File: config.mk
export PLATFORM = ihp-sg13g2
export DESIGN_NAME = store_buffer
export DESIGN_NICKNAME = d
export VERILOG_FILES = /design/src/rtl/store_buffer.sv
export SDC_FILE = /design/constraint.sdc
export NUM_CORES = 1
export LEC_CHECK = 0
export BUFFER_PORTS_ARGS = -buffer_cell sg13g2_buf_2
export CORE_MARGIN = 20
export CORE_UTILIZATION = 47
export DETAILED_ROUTE_END_ITERATION = 10
export PLACE_DENSITY = 0.78
export SYNTH_ARGS = -nofsm -noshare
export SYNTH_HDL_FRONTEND = slang
export SYNTH_SLANG_ARGS = --single-unit
File: constraint.sdc
create_clock -name clk_i -period 2.2 [get_ports clk_i]
set_input_delay 0.11 -clock clk_i [delete_from_list [all_inputs] [get_ports clk_i]]
set_output_delay 0.11 -clock clk_i [all_outputs]
set_load 0.01 [all_outputs]
File: src/rtl/store_buffer.sv
// store_buffer: posted-write FIFO between the pipeline memory stage and a slow
// backing data memory. Stores are queued and drained over a req/ack port.
// Loads are forwarded from the youngest matching buffered store when one exists.
module store_buffer #(
    parameter int unsigned DEPTH  = 4,
    parameter int unsigned DATA_W = 32,
    parameter int unsigned ADDR_W = 32
) (
    input  logic                   clk_i,
    input  logic                   rst_i,
    input  logic                   mem_write_m_i,
    input  logic [ADDR_W-1:0]      alu_out_m_i,
    input  logic [DATA_W-1:0]      write_data_m_i,
    output logic [DATA_W-1:0]      read_data_m_o,
    output logic                   stall_o,
    output logic [ADDR_W-1:0]      mem_rd_addr_o,
    input  logic [DATA_W-1:0]      mem_rd_data_i,
    output logic                   mem_wr_req_o,
    output logic [ADDR_W-1:0]      mem_wr_addr_o,
    output logic [DATA_W-1:0]      mem_wr_data_o,
    input  logic                   mem_wr_ack_i,
    output logic [$clog2(DEPTH):0] count_o,
    output logic                   empty_o
);

    localparam int unsigned PTR_W = $clog2(DEPTH);
    localparam int unsigned CNT_W = PTR_W + 1;

    typedef enum logic {
        IDLE,
        REQ
    } state_t;

    state_t            state_q, state_d;
    logic [ADDR_W-1:0] addr_q [DEPTH];
    logic [DATA_W-1:0] data_q [DEPTH];
    logic [PTR_W-1:0]  wr_ptr_q, wr_ptr_d;
    logic [PTR_W-1:0]  rd_ptr_q, rd_ptr_d;
    logic [CNT_W-1:0]  count_q, count_d;
    logic              full;
    logic              push;
    logic              pop;
    logic [PTR_W-1:0]  rd_idx;

    assign full    = (count_q == CNT_W'(DEPTH));
    // A same-cycle ack does not make room: fullness is judged on the registered count.
    assign push    = mem_write_m_i & ~full;
    assign pop     = (state_q == REQ) & mem_wr_ack_i;
    assign stall_o = mem_write_m_i & full;

    assign count_o       = count_q;
    assign empty_o       = (count_q == '0);
    assign mem_rd_addr_o = alu_out_m_i;
    assign mem_wr_addr_o = addr_q[rd_ptr_q];
    assign mem_wr_data_o = data_q[rd_ptr_q];

    // Next pointer and occupancy values from this cycle's push/pop.
    always_comb begin
        wr_ptr_d = wr_ptr_q;
        rd_ptr_d = rd_ptr_q;
        count_d  = count_q;
        if (push) begin
            wr_ptr_d = wr_ptr_q + PTR_W'(1);
        end
        if (pop) begin
            rd_ptr_d = rd_ptr_q + PTR_W'(1);
        end
        case ({push, pop})
            2'b10:   count_d = count_q + CNT_W'(1);
            2'b01:   count_d = count_q - CNT_W'(1);
            default: count_d = count_q;
        endcase
    end

    // Pointer and occupancy registers; reset discards every pending store.
    always_ff @(posedge clk_i) begin
        if (rst_i) begin
            wr_ptr_q <= '0;
            rd_ptr_q <= '0;
            count_q  <= '0;
        end else begin
            wr_ptr_q <= wr_ptr_d;
            rd_ptr_q <= rd_ptr_d;
            count_q  <= count_d;
        end
    end

    // Entry storage; written on enqueue only, never cleared.
    always_ff @(posedge clk_i) begin
        if (push) begin
            addr_q[wr_ptr_q] <= alu_out_m_i;
            data_q[wr_ptr_q] <= write_data_m_i;
        end
    end

    // Drain FSM state register.
    always_ff @(posedge clk_i) begin
        if (rst_i) begin
            state_q <= IDLE;
        end else begin
            state_q <= state_d;
        end
    end

    // Drain FSM next state and write request: IDLE waits for a registered non-empty
    // count, REQ holds the head until ack and stays while entries remain.
    always_comb begin
        state_d      = state_q;
        mem_wr_req_o = 1'b0;
        case (state_q)
            IDLE: begin
                if (count_q != '0) begin
                    state_d = REQ;
                end
            end
            REQ: begin
                mem_wr_req_o = 1'b1;
                if (count_d == '0) begin
                    state_d = IDLE;
                end
            end
            default: state_d = IDLE;
        endcase
    end

    // Load forwarding: scan valid entries oldest to youngest so the youngest match wins.
    always_comb begin
        read_data_m_o = mem_rd_data_i;
        rd_idx        = '0;
        for (int unsigned i = 0; i < DEPTH; i++) begin
            rd_idx = rd_ptr_q + PTR_W'(i);
            if ((CNT_W'(i) < count_q) &&
                (addr_q[rd_idx][ADDR_W-1:2] == alu_out_m_i[ADDR_W-1:2])) begin
                read_data_m_o = data_q[rd_idx];
            end
        end
    end

endmodule

File: ihp-sg13g2_excerpts/config.mk
# From ihp-sg13g2/config.mk (excerpt)
# The design's config.mk overrides what is set with ?=.
export DONT_USE_CELLS += \
sg13g2_lgcp_1 \
sg13g2_sighold \
sg13g2_slgcp_1 \
sg13g2_dfrbp_2
export MIN_ROUTING_LAYER    ?= Metal2
export MAX_ROUTING_LAYER    ?= Metal5
File: ihp-sg13g2_excerpts/tech.lef
# From ihp-sg13g2/lef/sg13g2_tech.lef (excerpt)
LAYER Metal1
  TYPE ROUTING ;
  DIRECTION HORIZONTAL ;
  PITCH 0.42 ;
  WIDTH 0.16 ;
END Metal1
LAYER Metal2
  TYPE ROUTING ;
  DIRECTION VERTICAL ;
  PITCH 0.48 ;
  WIDTH 0.20 ;
END Metal2
LAYER Metal3
  TYPE ROUTING ;
  DIRECTION HORIZONTAL ;
  PITCH 0.42 ;
  WIDTH 0.20 ;
END Metal3
LAYER Metal4
  TYPE ROUTING ;
  DIRECTION VERTICAL ;
  PITCH 0.48 ;
  WIDTH 0.20 ;
END Metal4
LAYER Metal5
  TYPE ROUTING ;
  DIRECTION HORIZONTAL ;
  PITCH 0.42 ;
  WIDTH 0.20 ;
END Metal5
# From ihp-sg13g2/lef/sg13g2_stdcell.lef (excerpt)
SITE CoreSite
  CLASS CORE ;
  SIZE 0.48 BY 3.78 ;
END CoreSite
File: ihp-sg13g2_excerpts/setRC.tcl
# From ihp-sg13g2/setRC.tcl (excerpt)
# Resistance in kohm and capacitance in pF, per um of wire. Final timing uses extracted values instead.
set_layer_rc -layer Metal2 -resistance 2.53519E-03 -capacitance 1.69121E-04
set_layer_rc -layer Metal3 -resistance 1.54329E-03 -capacitance 1.82832E-04
set_layer_rc -layer Metal4 -resistance 6.31424E-04 -capacitance 1.66454E-04
set_layer_rc -layer Metal5 -resistance 6.84051E-04 -capacitance 8.57431E-05
set_wire_rc -signal -resistance 2.07259E-03 -capacitance 1.73072E-04
set_wire_rc -clock -resistance 2.48603E-03 -capacitance 1.44812E-04
File: ihp-sg13g2_excerpts/cells.lib
/* Parts of the Liberty data used for synthesis and timing (excerpt, values as in the source).
   Cells: for some kinds of gate, the type with the most instances after synthesis of run 1. Some
   cells of the worst setup path after layout of run 1 are included. Some of that path's arcs have
   their delay table, with only the index points near the path's slews and loads. Of an arc's
   conditions, only those that set its delay on the path are kept. Everything else is left out. */
/* ihp-sg13g2/lib/sg13g2_stdcell_typ_1p20V_25C.lib */
library (sg13g2_stdcell_typ_1p20V_25C) {
  delay_model : table_lookup;
  capacitive_load_unit (1,pf);
  leakage_power_unit : "1pW";
  time_unit : "1ns";
  voltage_unit : "1V";
  input_threshold_pct_fall : 50;
  input_threshold_pct_rise : 50;
  nom_temperature : 25;
  nom_voltage : 1.2;
  output_threshold_pct_fall : 50;
  output_threshold_pct_rise : 50;
  slew_lower_threshold_pct_fall : 20;
  slew_lower_threshold_pct_rise : 20;
  slew_upper_threshold_pct_fall : 80;
  slew_upper_threshold_pct_rise : 80;
  operating_conditions (sg13g2_stdcell_typ_1p20V_25C) {
    process : 1;
    temperature : 25;
    voltage : 1.2;
  }
  lu_table_template (TIMING_DELAY_7x7ds1) {
    variable_1 : input_net_transition;
    variable_2 : total_output_net_capacitance;
  }
  cell (sg13g2_and3_1) {
    area : 12.7008;
    pin (X) {
      direction : "output";
      function : "(A*B*C)";
      max_capacitance : 0.3;
      timing () {
        related_pin : "B";
        timing_sense : positive_unate;
        timing_type : combinational;
        cell_rise (TIMING_DELAY_7x7ds1) {
          index_1 ("0.0186, 0.0966");
          index_2 ("0.001, 0.0234");
          values ( \
            "0.0991048, 0.174572", \
            "0.129781, 0.205969" \
          );
        }
      }
    }
    pin (A) {
      direction : "input";
      capacitance : 0.00253572;
    }
    pin (B) {
      direction : "input";
      capacitance : 0.00251441;
    }
    pin (C) {
      direction : "input";
      capacitance : 0.00252248;
    }
  }
  cell (sg13g2_buf_1) {
    area : 7.2576;
    cell_leakage_power : 110.317;
    pin (X) {
      direction : "output";
      function : "A";
      max_capacitance : 0.3;
    }
    pin (A) {
      direction : "input";
      capacitance : 0.00226339;
    }
  }
  cell (sg13g2_buf_8) {
    area : 23.5872;
    pin (X) {
      direction : "output";
      function : "A";
      max_capacitance : 2.4;
      timing () {
        related_pin : "A";
        timing_sense : positive_unate;
        timing_type : combinational;
        cell_rise (TIMING_DELAY_7x7ds1) {
          index_1 ("0.0186, 0.0966, 0.174, 0.3294");
          index_2 ("0.001, 0.1872, 0.312");
          values ( \
            "0.0558704, 0.128711, 0.172578", \
            "0.0936785, 0.167695, 0.211413", \
            "0.118276, 0.194256, 0.23788", \
            "0.153844, 0.234287, 0.277558" \
          );
        }
      }
    }
    pin (A) {
      direction : "input";
      capacitance : 0.00856578;
    }
  }
  cell (sg13g2_dfrbpq_1) {
    area : 48.9888;
    cell_leakage_power : 510.516;
    pin (Q) {
      direction : "output";
      function : "IQ";
      max_capacitance : 0.3;
    }
    pin (CLK) {
      direction : "input";
      capacitance : 0.00276968;
    }
    pin (D) {
      direction : "input";
      capacitance : 0.00141962;
    }
    pin (RESET_B) {
      direction : "input";
      capacitance : 0.00508666;
    }
    ff (IQ,IQN) {
      clear : "RESET_B'";
      clocked_on : "CLK";
      next_state : "D";
    }
  }
  cell (sg13g2_mux2_1) {
    area : 18.144;
    cell_leakage_power : 246.339;
    pin (X) {
      direction : "output";
      function : "(!S*A0)+(S*A1)";
      max_capacitance : 0.3;
      timing () {
        related_pin : "S";
        timing_sense : negative_unate;
        timing_type : combinational;
        when : "(A0 * !A1)";
        cell_fall (TIMING_DELAY_7x7ds1) {
          index_1 ("0.0186, 0.0966");
          index_2 ("0.001, 0.0234, 0.039");
          values ( \
            "0.138607, 0.204684, 0.240811", \
            "0.171992, 0.237997, 0.274246" \
          );
        }
      }
    }
    pin (A0) {
      direction : "input";
      capacitance : 0.00278055;
    }
    pin (A1) {
      direction : "input";
      capacitance : 0.00288461;
    }
    pin (S) {
      direction : "input";
      capacitance : 0.00505031;
    }
  }
  cell (sg13g2_nand2_1) {
    area : 7.2576;
    cell_leakage_power : 81.2456;
    pin (Y) {
      direction : "output";
      function : "!(A*B)";
      max_capacitance : 0.3;
    }
    pin (A) {
      direction : "input";
      capacitance : 0.00288593;
    }
    pin (B) {
      direction : "input";
      capacitance : 0.00297812;
    }
  }
  cell (sg13g2_nand4_1) {
    area : 10.8864;
    pin (Y) {
      direction : "output";
      function : "!(A*B*C*D)";
      max_capacitance : 0.3;
      timing () {
        related_pin : "A";
        timing_sense : negative_unate;
        timing_type : combinational;
        cell_fall (TIMING_DELAY_7x7ds1) {
          index_1 ("0.0186, 0.0966");
          index_2 ("0.001, 0.0234, 0.039");
          values ( \
            "0.0571422, 0.23621, 0.358715", \
            "0.0832838, 0.269501, 0.392465" \
          );
        }
      }
    }
    pin (A) {
      direction : "input";
      capacitance : 0.00287103;
    }
    pin (B) {
      direction : "input";
      capacitance : 0.00301034;
    }
    pin (C) {
      direction : "input";
      capacitance : 0.00302907;
    }
    pin (D) {
      direction : "input";
      capacitance : 0.00299934;
    }
  }
  cell (sg13g2_o21ai_1) {
    area : 9.072;
    cell_leakage_power : 126.64;
    pin (Y) {
      direction : "output";
      function : "!((A1+A2)*B1)";
      max_capacitance : 0.3;
    }
    pin (A1) {
      direction : "input";
      capacitance : 0.00337155;
    }
    pin (A2) {
      direction : "input";
      capacitance : 0.0033406;
    }
    pin (B1) {
      direction : "input";
      capacitance : 0.00320963;
    }
  }
  cell (sg13g2_xnor2_1) {
    area : 14.5152;
    pin (Y) {
      direction : "output";
      function : "!(A^B)";
      max_capacitance : 0.3;
      timing () {
        related_pin : "B";
        timing_sense : non_unate;
        timing_type : combinational;
        cell_rise (TIMING_DELAY_7x7ds1) {
          index_1 ("0.0186, 0.0966");
          index_2 ("0.001, 0.0234");
          values ( \
            "0.04714, 0.18021", \
            "0.0754391, 0.216223" \
          );
        }
      }
    }
    pin (A) {
      direction : "input";
      capacitance : 0.00562179;
    }
    pin (B) {
      direction : "input";
      capacitance : 0.00508831;
    }
  }
}
### Use of the excerpt's cells after synthesis of run 1

Cells by type
* mux2_1: number 335, total area 6078.2 µm²
* dfrbpq_1: number 266, total area 13031.0 µm²
* buf_1: number 186, total area 1349.9 µm²
* o21ai_1: number 154, total area 1397.1 µm²
* nand2_1: number 105, total area 762.0 µm²
* xnor2_1: number 81, total area 1175.7 µm²
* nand4_1: number 26, total area 283.0 µm²
* buf_8: number 14, total area 330.2 µm²
* and3_1: number 4, total area 50.8 µm²
* other types (25): number 721, total area 10661.5 µm²
* all cells: number 1892, total area 35119.6 µm²

### Worst setup path after layout of run 1, arc by arc

Extracted parasitics: loads include the wires, and delays are computed at the effective capacitance, not at the whole load.

* path type: flip-flop to output port
* launch clock arrival: 0.3207 ns

Arcs
* dfrbpq_2: pins CLK->Q, transitions rise->rise, input wire delay 0.0000 ns, slew at the input 0.0283 ns, output load 0.0272 pF, cell delay 0.2129 ns, output arrival 0.5336 ns
* buf_8: pins A->X, transitions rise->rise, input wire delay 0.0004 ns, slew at the input 0.0664 ns, output load 0.0658 pF, cell delay 0.1030 ns, output arrival 0.6370 ns
* buf_8: pins A->X, transitions rise->rise, input wire delay 0.0035 ns, slew at the input 0.0465 ns, output load 0.0280 pF, cell delay 0.0798 ns, output arrival 0.7204 ns
* buf_8: pins A->X, transitions rise->rise, input wire delay 0.0005 ns, slew at the input 0.0279 ns, output load 0.0476 pF, cell delay 0.0785 ns, output arrival 0.7993 ns
* buf_8: pins A->X, transitions rise->rise, input wire delay 0.0000 ns, slew at the input 0.0359 ns, output load 0.0608 pF, cell delay 0.0871 ns, output arrival 0.8865 ns
* mux2_1: pins S->X, transitions rise->fall, input wire delay 0.0015 ns, slew at the input 0.0426 ns, output load 0.0099 pF, cell delay 0.1752 ns, output arrival 1.0632 ns
* xnor2_1: pins B->Y, transitions fall->rise, input wire delay 0.0001 ns, slew at the input 0.0540 ns, output load 0.0096 pF, cell delay 0.1126 ns, output arrival 1.1759 ns
* buf_1: pins A->X, transitions rise->rise, input wire delay 0.0002 ns, slew at the input 0.1101 ns, output load 0.0061 pF, cell delay 0.1018 ns, output arrival 1.2778 ns
* nand4_1: pins A->Y, transitions rise->fall, input wire delay 0.0001 ns, slew at the input 0.0370 ns, output load 0.0045 pF, cell delay 0.0915 ns, output arrival 1.3695 ns
* a22oi_1: pins B2->Y, transitions fall->rise, input wire delay 0.0000 ns, slew at the input 0.0927 ns, output load 0.0063 pF, cell delay 0.1086 ns, output arrival 1.4781 ns
* and3_1: pins B->X, transitions rise->rise, input wire delay 0.0001 ns, slew at the input 0.0930 ns, output load 0.0157 pF, cell delay 0.1782 ns, output arrival 1.6563 ns
* buf_1: pins A->X, transitions rise->rise, input wire delay 0.0003 ns, slew at the input 0.0804 ns, output load 0.0100 pF, cell delay 0.1026 ns, output arrival 1.7592 ns
* and4_2: pins B->X, transitions rise->rise, input wire delay 0.0001 ns, slew at the input 0.0506 ns, output load 0.0131 pF, cell delay 0.1948 ns, output arrival 1.9541 ns
* buf_1: pins A->X, transitions rise->rise, input wire delay 0.0002 ns, slew at the input 0.0597 ns, output load 0.0078 pF, cell delay 0.0874 ns, output arrival 2.0417 ns
* nor2_2: pins B->Y, transitions rise->fall, input wire delay 0.0001 ns, slew at the input 0.0418 ns, output load 0.0266 pF, cell delay 0.0628 ns, output arrival 2.1045 ns
* buf_8: pins A->X, transitions fall->fall, input wire delay 0.0007 ns, slew at the input 0.0518 ns, output load 0.0527 pF, cell delay 0.0969 ns, output arrival 2.2020 ns
* buf_8: pins A->X, transitions fall->fall, input wire delay 0.0009 ns, slew at the input 0.0348 ns, output load 0.0434 pF, cell delay 0.0853 ns, output arrival 2.2883 ns
* a22oi_1: pins B2->Y, transitions fall->rise, input wire delay 0.0012 ns, slew at the input 0.0311 ns, output load 0.0054 pF, cell delay 0.0793 ns, output arrival 2.3688 ns
* and4_1: pins C->X, transitions rise->rise, input wire delay 0.0001 ns, slew at the input 0.0831 ns, output load 0.0187 pF, cell delay 0.2248 ns, output arrival 2.5936 ns
* buf_8: pins A->X, transitions rise->rise, input wire delay 0.0005 ns, slew at the input 0.0989 ns, output load 0.0202 pF, cell delay 0.1019 ns, output arrival 2.6960 ns

* arrival time: 2.6969 ns
* data required time: 2.0900 ns
* path slack: -0.6069 ns

==> results of run 1 <==
## state kept, by name, summed over array words and instances, names as in the netlist, named ones only
name      count
addr_q      128
count_o       3
data_q      128
rd_ptr_q      2
state_q       1
wr_ptr_q      2
## layout make-up
class | instances | share of cell area [%]
sequential | 266 | 29.5
clock buffer | 50 | 4.68
multi-input combinational | 1286 | 43.3
inverter | 63 | 0.779
timing repair buffer | 718 | 17.4
tie | 266 | 4.36
## power groups by stage
stage	registers (mW)	clock network, mW	logic [mW]
floorplan	9.74	0	5.44
global placement	10.3	0	7.04
detailed placement	10.5	0	7.22
CTS	10.4	4.57	7.43
global route	10.6	4.76	8.06
finish	10.5	4.56	7.56
## placed cells by master, fill, tap and decap left out, types with 12 or more instances in the layout
cell type	synthesis	layout
buf_8	14	66
tiehi	1	266
o21ai_1	154	154
inv_1	63	62
a21oi_1	60	60
dlygate4sd3_1	0	35
a22oi_1	46	46
buf_1	186	309
buf_2	42	283
xnor2_1	81	81
nand2_1	105	105
nor2b_1	42	42
nor3_1	17	17
xor2_1	13	13
or2_1	57	57
mux2_1	335	334
buf_16	3	56
nand2b_1	68	68
nor2_1	45	43
mux4_1	125	125
dfrbpq_1	266	264
and4_1	35	34
buf_4	31	19
nand3_1	22	22
nand4_1	26	26
a221oi_1	12	12
## routing by layer
metal | vias up | share of wire [%]
Metal5 | - | 0.18
Metal4 | 27 | 6.1
Metal3 | 755 | 44
Metal2 | 8066 | 50
Metal1 | 8330 | -
## cell families (layout without fill, tap and decap cells)
kind of cell,Yosys count,count (layout),synth area share [%]
mux,460,460,30.9
simple gates,455,455,12.0
buf+inv,339,831,8.51
compound gates,277,277,7.63
flops,266,266,37.1
xor+xnor,94,94,3.89
other cells,1,266,0.0207
## worst max-delay path: stages (launching register included)
cell	delay, ns
dfrbpq_2	0.21
buf_8	0.10
buf_8	0.08
buf_8	0.08
buf_8	0.09
mux2_1	0.18
xnor2_1	0.11
buf_1	0.10
nand4_1	0.09
a22oi_1	0.11
and3_1	0.18
buf_1	0.10
and4_2	0.19
buf_1	0.09
nor2_2	0.06
buf_8	0.10
buf_8	0.09
a22oi_1	0.08
and4_1	0.22
buf_8	0.10
## repair_timing
item | CTS | global route
pin swaps | 86 | 23
setup endpoints to repair | 40 | 40
setup buffers | 35 | 4
hold buffers | 35 | 0
resized for setup | 89 | 5
endpoints found under the hold margin | 119 | 0
## worst max-delay path by stage
stage,from,endpoint,slack (ns)
5_1_grt,rd_ptr_q[0],read_data_m_o[24],-0.76
3_3_place_gp,rd_ptr_q[1],read_data_m_o[26],-0.23
2_1_floorplan,rd_ptr_q[1],read_data_m_o[10],0.22
3_5_place_dp,rd_ptr_q[1],read_data_m_o[14],-0.70
4_1_cts,rd_ptr_q[0],read_data_m_o[30],-0.58
6_report,rd_ptr_q[0],read_data_m_o[24],-0.61
## through the flow
| step | total power, mW | util (%) | area, sq um | setup slack (ns) |
|---|---|---|---|---|
| after floorplan | 15.2 | - | 37000 | 0.215 |
| after global placement | 17.3 | 55.3 | 40500 | -0.231 |
| after detailed placement | 17.7 | 55.3 | 40600 | -0.699 |
| after CTS | 22.4 | 60.3 | 44200 | -0.576 |
| after global routing | 23.4 | 60.3 | 44200 | -0.762 |
| final | 22.6 | 60.3 | 44200 | -0.607 |
==> impl_results.md, run 1 <==
- Status: complete, but fails checks
- Failing checks: setup timing
- Final hold violations: 0
- End of the worst hold path: addr_q[0][28]
- Total grt overflow: 0
- P_leak: approximately 2200 nW
- Htree depth: 3
- Routed WL: 89300 um
- RR Startpoint: count_o[2]
- Final setup violation count: 32
- Antenna fix cells: 0
- Syn. warnings: 1
- Metal3 usage: 18.1%
- CP arrival: 2.70 ns
- Post-route setup slack: -0.607 ns
- Flop and latch count out of synthesis: around 270
- Worst VDD drop: roughly 12 mV
- Share of layout cells above drive strength 1: around 17%
- Metal2 wire length: roughly 44000 um
- TritonCTS buffer count: 43
- Skew-Pair Late Insertion Delay: around 0.32 ns
- Clock Sinks: between 200 and 300
- Worst-case clock buffer depth: 3
- R2r worst-path depth: 10
- Largest net degree at the start of global routing: 9
- Syn Area/Cell: about 19 sq um
- Internal power: 16.2 mW
- Max-Cap Viols: 0
- Antenna Nets Post-Route: 0
- Post-Syn Area: 35100 sq um
- Clk_skew: about 0.010 ns
- Metal4 Wirelength: roughly 5400 um
- Core footprint: roughly 73000 sq um
- GP Congestion: approximately 0.56
- Post-layout nets: 2744
- Starting Density: 47.9%
- Max-Slew Margin vs Limit: about 87%
- Wire per inst: 33.7 um
- Leading post-synthesis cells by cell area: dfrbpq_1, mux2_1, mux4_1, o21ai_1, buf_1
- Critical Path RT: roughly 2.1 ns
- Clk slew on worst S/H paths: ~0.03 ns
- Yosys cell types: 34
- Register area share after synthesis: 37.1%
- Post-Synthesis Cells: about 1900
- Metal2 Use GR: between 20% and 30%
- R2r endpoint: addr_q[1][6]
- Pwr Density: slightly above 500 nW/um^2
- Total GRT Usage: approximately 12%
- Slew Limit Fails: 0
- Register-to-Register Setup Slack: roughly 0.38 ns
- Initial DRC Count: around 1200
- Comb power frac: between 30% and 40%
- DR vias/cell: between 6 and 7
- GRT busiest layer: Metal2
- Layout Cells excl Fill: around 2600
- Root Buffer Master: buf_8
- TritonCTS clock tree: done
- Tap cell count: 0
- Placed Instances: between 2000 and 3000
- Tmin final: about 2.8 ns
- Endpoint class of the critical path: output port
- Worst Setup Start Kind: register
- Crit path max fanout: 8
- Switching share of total power: roughly 28%
- Multi-input logic area: between 15000 and 20000 sq um
- Crit Path Category: register to output port
- Hold Crit Class: input pin to register
- DR vias: roughly 17000
- Number of port buffers: approximately 230
- Tcrit/Tclk final: 128%
- Detailed Routing Iterations Pass 1: 5
- Hold Path Origin: alu_out_m_i[28]
- Sequential power share: a little under half
- Fillers: around 3600
- Die W: 313 um
- Switch Pwr: roughly 6.4 mW
- Synth top area share: 37.1%
- Register Area: roughly 13000 sq um
- Synth cell count leaders: mux2_1, dfrbpq_1, buf_1, o21ai_1, mux4_1
- Initial antenna violation count: 0
- Worst Tran Pin Value: between 0.3 and 0.4 ns
- Top FF cell, synth: dfrbpq_1
- Max-fanout violation count: 0
- Metal4 Resource Use GR: less than 1%
- Vias in the first global route: ~17000
- Min Hold Slack: 0.0330 ns
- First-pass GRT wire length: approximately 130000 um
- DPL Wire Length: between 70000 and 80000 um
- Chip height: 313 um
- Row Count: 71
- Cell with the most instances after synthesis: mux2_1
- Yosys top cell by area: dfrbpq_1
- Synthesis-to-layout area growth: 25.9%
- Setup_tns: -17.82 ns
- Drt drc: 0
- Die footprint: 98200 sq um
- RSZ-0062 raised after global routing: true
- Metal3 Wirelength: just under 40000 um
- Achievable frequency: 0.356 GHz
- Clk pwr share: 20.2%
- I/O pin count: between 200 and 250
- Hold path depth: 2
Power figures use the tool's default switching activity.
==> run 2, diff against run 1 <==
--- a/config.mk
+++ b/config.mk
@@ -8,2 +8,4 @@
 export BUFFER_PORTS_ARGS = -buffer_cell sg13g2_buf_2
+export CELL_PAD_IN_SITES_DETAIL_PLACEMENT = 1
+export CELL_PAD_IN_SITES_GLOBAL_PLACEMENT = 1
 export CORE_MARGIN = 20
@@ -11,3 +13,3 @@
 export DETAILED_ROUTE_END_ITERATION = 10
-export PLACE_DENSITY = 0.78
+export PLACE_DENSITY = 0.9
 export SYNTH_ARGS = -nofsm -noshare
--- a/constraint.sdc
+++ b/constraint.sdc
@@ -3,2 +3,2 @@
 set_output_delay 0.11 -clock clk_i [all_outputs]
-set_load 0.01 [all_outputs]
+set_load 0.005 [all_outputs]
==> impl_results.md, run 2 (synthesis results as in run 1) <==
- Post-layout nets: 2747 (+0.11%)
- Final instance area: 44500 sq um (+0.50%)
- P_leak: 1850 nW (-16%)
- Multi-input logic area: 19200 sq um (+0.39%)
- TritonCTS buffer count: 43 (unchanged)
- Worst VDD drop: 9.51 mV (-19%)
- Crit Path Category: register to output port
- Drt drc: 0 (unchanged)
- Initial antenna violation count: 0 (unchanged)
- Initial DRC Count: 1676 (+41%)
- DR vias: 19300 (+13%)
- Hold Crit Class: input pin to register
- I/O pin count: 234 (unchanged)
- DPL Wire Length: 79100 um (+12%)
- Failing checks: setup timing
- Max-Cap Viols: 0 (unchanged)
- Skew-Pair Late Insertion Delay: 0.33 ns (about the same)
- Total GRT Usage: 14.5% (+3.0 points)
- CP max-delay cell: nor4_2
- Crit path largest cell delay: 0.26 ns (+0.04 ns)
- Most frequent cells in the layout: mux2_1, buf_1, buf_2
- Tmin final: 2.95 ns (+0.138 ns)
- CP arrival: 2.84 ns (+0.14 ns)
- Critical Path RT: 2.09 ns (about the same)
- Slew Limit Fails: 0 (unchanged)
- Clk_skew: 0.00822 ns (-0.00198 ns)
- Worst Setup Start Kind: register
- Tap cell count: 0 (unchanged)
- Synthesis-to-layout area growth: 26.6%
- Pwr Density: 530 nW/um^2 (+3.8%)
- Core footprint: 73300 sq um (unchanged)
- Min Hold Slack: 0.0481 ns (+0.0151 ns)
- Routed WL: 117000 um (+31%)
- Fillers: 4631 (+30%)
- Total grt overflow: 0 (unchanged)
- Die W: 313 um (unchanged)
- GP Congestion: 0.572 (+1.6%)
- Post-layout utilization of the core: 60.6% (+0.30 points)
- Clk slew on worst S/H paths: 0.03 ns (about the same)
- Post-route setup slack: -0.745 ns (-0.138 ns)
- Final setup violation count: 32 (unchanged)
- Setup_tns: -21.65 ns (-3.83 ns)
- Final hold violations: 0 (unchanged)
- Area after DPL: 40700 sq um (+0.21%)
- Worst Tran Pin Value: 0.366 ns (+0.0370 ns)
- Row Count: 71 (unchanged)
- Status: complete, but fails checks
- Max-Slew Margin vs Limit: 85.4% (-1.5 points)
- Share of layout cells above drive strength 1: 17.3% (+0.62 points)
- Starting Density: 47.9% (unchanged)
- Antenna fix cells: 0 (unchanged)
- Most common cell after layout, fill and taps aside: mux2_1
- Max-fanout violation count: 0 (unchanged)
- Htree depth: 3 (unchanged)
- RSZ-0062 raised after global routing: true
- Clock Sinks: 266 (unchanged)
- Root Buffer Master: buf_8
- Endpoint class of the critical path: output port
- Die footprint: 98200 sq um (unchanged)
- Achievable frequency: 0.340 GHz (-4.7%)
- Tcrit/Tclk final: 134% (+6.3 points)
- Number of port buffers: 233 (unchanged)
- Chip height: 313 um (unchanged)
- First-pass GRT wire length: 161000 um (+22%)
- Vias in the first global route: 18600 (+7.5%)
- Detailed Routing Iterations Pass 1: 5 (unchanged)
- Register Area: 13000 sq um (about the same)
- Wire per inst: 44.1 um (+31%)
- Antenna Nets Post-Route: 0 (unchanged)
- Worst-case clock buffer depth: 3 (unchanged)
- Total power after layout: 23.6 mW (+4.3%)
- TritonCTS clock tree: done
- Crit path max fanout: 8 (unchanged)
- Largest net degree at the start of global routing: 9 (unchanged)
- CP Cell Sequence: buf_8 -> buf_2 -> buf_2 -> nor2b_1 -> a21oi_1 -> buf_1 -> a221oi_1 -> a21oi_1 -> or4_1 -> nor4_2 -> buf_1 -> and4_1 -> buf_8 -> buf_8 -> o21ai_1 -> and4_1 -> buf_2
- DR vias/cell: 7.29 (+12%)
==> run 2: changes by cell type in the layout (fill, tap and decap cells not counted), moves of 3 or more <==
| cell | change |
|---|---|
| nor4_2 | +3 |
| buf_8 | -14 |
| nor4_1 | -3 |
| buf_16 | +9 |
| buf_2 | +12 |
| buf_4 | -3 |
==> run 2: worst max-delay path, delay by kind of cell (launching register included) <==
kind,cells,cell delay [ns]
compound gates,4,0.40
simple gates,5,0.93
flops,1,0.21
buf+inv,8,0.95
==> run 2: cell type report <==
cell class,instances,area share [%]
clock buffers,50,4.66
inverters,63,0.771
multi-input cells,1286,43.3
flip-flops and latches,266,29.3
tie cells,266,4.34
repair buffers,721,17.6
==> run 2: report_power, final <==
group,internal [mW],total (mW),switching [mW]
Clock,3.00,4.67,1.67
Sequential,9.11,10.7,1.58
Combinational,4.19,8.20,4.00
Total,16.3,23.6,7.26
==> run 2: through the flow <==
| stage | setup WS, ns | std cells |
|---|---|---|
| after floorplan | 0.234 | 2157 |
| after global placement | -0.214 | 2526 |
| after detailed placement | -0.300 | 2526 |
| after CTS | -0.552 | 2627 |
| after global routing | -0.836 | 2652 |
| final | -0.745 | 2652 |
==> run 2: final timing paths <==
check / from / endpoint / slack, ns / cells after the start
setup / recovery: rd_ptr_q[0] / read_data_m_o[4] / -0.75 / 17
setup reg to reg: count_o[2] / addr_q[1][10] / 0.30 / 8
hold / removal: alu_out_m_i[28] / addr_q[0][28] / 0.05 / 2
hold reg to reg: addr_q[2][0] / addr_q[2][0] / 0.32 / 1
==> run 2: metal layers <==
layer | share of wire, % | vias up | wire [um] | track usage [%]
Metal1 | - | 8348 | - | -
Metal2 | 51 | 9744 | 59800 | 38.1
Metal3 | 39 | 1224 | 46200 | 20.4
Metal4 | 9.2 | 19 | 10800 | 1.45
Metal5 | 0.15 | - | 179 | 0.0348
==> run 2: repair_timing <==
item / in CTS / in global routing
gates resized for setup: 77 / 28
setup buffers: 23 / 19
setup endpoints to repair: 52 / 47
hold endpoints to repair: 77 / 9
pin swaps: 48 / 47
hold buffers: 29 / 7
==> run 3, diff against run 2 <==
Settings changed: ABC_AREA set to 1, CORE_UTILIZATION 47 to 46, PLACE_DENSITY 0.9 to 0.94.
==> impl_results.md, run 3 <==
- Setup_tns: -16.90 ns (+4.74 ns)
- Achievable frequency: 0.360 GHz (+6.0%)
- Tap cell count: 0 (unchanged)
- Syn Area/Cell: 11.6 sq um (-37%)
- Yosys cell types: 35 (+2.9%)
- Flop and latch count out of synthesis: 266 (unchanged)
- Clk pwr share: 16.9% (-2.9 points)
- TritonCTS buffer count: 43 (unchanged)
- Comb power frac: 48.4% (+14 points)
- Chip height: 338 um (+7.9%)
- Synthesis-to-layout area growth: 25.5%
- Clk slew on worst S/H paths: 0.03 ns (about the same)
- CP arrival: 2.67 ns (-0.17 ns)
- I/O pin count: 234 (unchanged)
- Crit path largest cell delay: 0.25 ns (about the same)
- Final instance area: 51400 sq um (+16%)
- Die footprint: 114000 sq um (+17%)
- Root Buffer Master: buf_16
- Final hold violations: 0 (unchanged)
- Top FF cell, synth: dfrbpq_1
- Tmin final: 2.78 ns (-0.167 ns)
- DR vias: 32200 (+67%)
- Core footprint: 87700 sq um (+20%)
- Share of layout cells above drive strength 1: 19.1% (+1.8 points)
- Synth cell count leaders: nand2_1, o21ai_1, nor2_1, inv_1, dfrbpq_1
- Internal power: 17.4 mW (+6.7%)
- Die W: 338 um (+7.9%)
- Final setup violation count: 32 (unchanged)
- Crit Path Category: register to output port
- Switch Pwr: 13.2 mW (+81%)
- Fillers: 6642 (+43%)
- Sequential power share: 34.7% (-11 points)
- Switching share of total power: 43.1% (+12 points)
- Clock Sinks: 266 (unchanged)
- Detailed Routing Iterations Pass 1: 5 (unchanged)
- Min Hold Slack: 0.0588 ns (+0.0107 ns)
- Register area share after synthesis: 31.9% (-5.3 points)
- Hold Crit Class: input pin to register
- CP Cell Sequence: buf_8 -> buf_1 -> buf_2 -> o21ai_1 -> nand2_1 -> nand2_2 -> nor2_2 -> nor2_1 -> nand3_1 -> nor2_1 -> nand2_1 -> nor2_2 -> buf_8 -> buf_16 -> nand3_1 -> nand2_1 -> nand2_2 -> a21oi_2 -> buf_2
- Largest net degree at the start of global routing: 9 (unchanged)
- Pre-CTS WS: -0.241 ns (+0.0586 ns)
- GP Congestion: 0.544 (-5.0%)
- Post-layout utilization of the core: 58.5% (-2.1 points)
- Wire per inst: 41.7 um (-5.4%)
- Max-fanout violation count: 0 (unchanged)
- Metal4 Wirelength: 36500 um (+240%)
- Worst-case clock buffer depth: 3 (unchanged)
- Post-layout nets: 4429 (+61%)
- Post-Syn Area: 40900 sq um (+16%)
- Critical Path RT: 2.09 ns (about the same)
- Leading post-synthesis cells by cell area: dfrbpq_1, nand2_1, o21ai_1, nor2_1, a21oi_1
- Endpoint class of the critical path: output port
- Starting Density: 46.6% (-1.3 points)
- CP max-delay cell: o21ai_1
- RSZ-0062 raised after global routing: true
- TritonCTS clock tree: done
- Total grt overflow: 0 (unchanged)
- Number of port buffers: 233 (unchanged)
- Antenna Nets Post-Route: 0 (unchanged)
- Failing checks: setup timing
- Total GRT Usage: 17.4% (+2.9 points)
- Syn. warnings: 1 (unchanged)
- Placed Instances: 4167 (+65%)
- P_leak: 2030 nW (+9.7%)
- Drt drc: 0 (unchanged)
- Most common cell after layout, fill and taps aside: nand2_1
- Most frequent cells in the layout: nand2_1, o21ai_1, buf_1
- Worst Tran Pin Value: 0.441 ns (+0.0745 ns)
- Max-Slew Margin vs Limit: 82.4% (-3.0 points)
- Status: complete, but fails checks
- Post-Synthesis Cells: 3519 (+86%)
- Vias in the first global route: 28500 (+53%)
- Cell with the most instances after synthesis: nand2_1
- First-pass GRT wire length: 229000 um (+42%)
- Area after DPL: 45600 sq um (+12%)
- Skew-Pair Late Insertion Delay: 0.30 ns (-0.03 ns)
- Total power after layout: 30.6 mW (+30%)
- Row Count: 78 (+9.9%)
- Slew Limit Fails: 0 (unchanged)
- Crit path max fanout: 7 (-1)
- Metal3 Wirelength: 67000 um (+45%)
- DR vias/cell: 7.43 (+1.9%)
- Synth top area share: 31.9% (-5.3 points)
- Tcrit/Tclk final: 126% (-7.6 points)
- Post-route setup slack: -0.578 ns (+0.167 ns)
- Worst Setup Start Kind: register
- Initial DRC Count: 4099 (+140%)
- Metal2 wire length: 75800 um (+27%)
- Initial antenna violation count: 0 (unchanged)
- Max-Cap Viols: 0 (unchanged)
- Layout Cells excl Fill: 4334 (+63%)
- Pwr Density: 595 nW/um^2 (+12%)
- Antenna fix cells: 0 (unchanged)
- Yosys top cell by area: dfrbpq_1
- Routed WL: 181000 um (+55%)
- CP dominant cell by count: nand2_1
- Clk_skew: 0.0167 ns (+0.00848 ns)
- Htree depth: 3 (unchanged)
- DPL Wire Length: 100000 um (+27%)
- Worst VDD drop: 34.9 mV (+270%)
## run 3: changes by cell type after synthesis, sizes merged, moves of 35 or more
cell	delta
a21oi	+212
nand2	+887
nand3	+151
and4	-35
mux2	-310
or2	-57
inv	+251
mux4	-125
o21ai	+371
nor2	+310
## run 3: final timing paths
check | startpoint | endpoint | slack [ns] | depth (start not counted)
worst max register to register | count_o[0] | data_q[2][2] | 0.12 | 8
worst max-delay path | rd_ptr_q[0] | read_data_m_o[23] | -0.58 | 19
worst min-delay path | write_data_m_i[26] | data_q[1][26] | 0.06 | 3
worst min register to register | data_q[2][14] | data_q[2][14] | 0.29 | 2
## run 3: power by group through the flow
stage | clock, mW | sequential, mW | combinational, mW
floorplan | 0 | 9.82 | 7.68
global placement | 0 | 10.3 | 10.4
detailed placement | 0 | 10.3 | 10.9
CTS | 5.00 | 10.3 | 12.0
global route | 5.30 | 10.7 | 15.5
finish | 5.16 | 10.6 | 14.8
## run 3: repair_timing
action | CTS | global route
endpoints found under the hold margin | 5 | 0
resized for setup | 252 | 206
setup endpoints to repair | 34 | 41
setup buffers | 87 | 45
pin swaps | 129 | 112
hold buffers | 1 | 0
## run 3: cell families after synthesis
family | share of synthesized area, %
flip-flops | 31.9
AND/OR/NAND/NOR | 32.8
AO/OA/AOI/OAI | 19.0
buffers and inverters | 13.2
multiplexers | 1.11
other | 0.0177
XOR/XNOR | 2.02
## run 3: critical path, delay by kind of cell (launching register included)
family	cells	cell delay, ns
flops	1	0.21
buf+inv	6	0.64
compound gates	2	0.33
simple gates	11	1.20
## run 3: metal layers
metal	vias to the layer above	share of wire, %	GRT usage, %
Metal4	180	20	4.09
Metal5	-	0.78	0.0421
Metal3	3918	37	24.3
Metal1	12800	-	-
Metal2	15300	42	43.6
## run 3: area by class of cell
| cell class | count | area (sq um) | share of cell area (%) |
|---|---|---|---|
| Timing Repair Buffer | 796 | 8750 | 17.0 |
| Clock buffer | 50 | 2270 | 4.42 |
| Tie cell | 266 | 1930 | 3.76 |
| Inverter | 314 | 1770 | 3.44 |
| Sequential cell | 266 | 13000 | 25.4 |
| Multi-Input combinational cell | 2642 | 23600 | 46.0 |
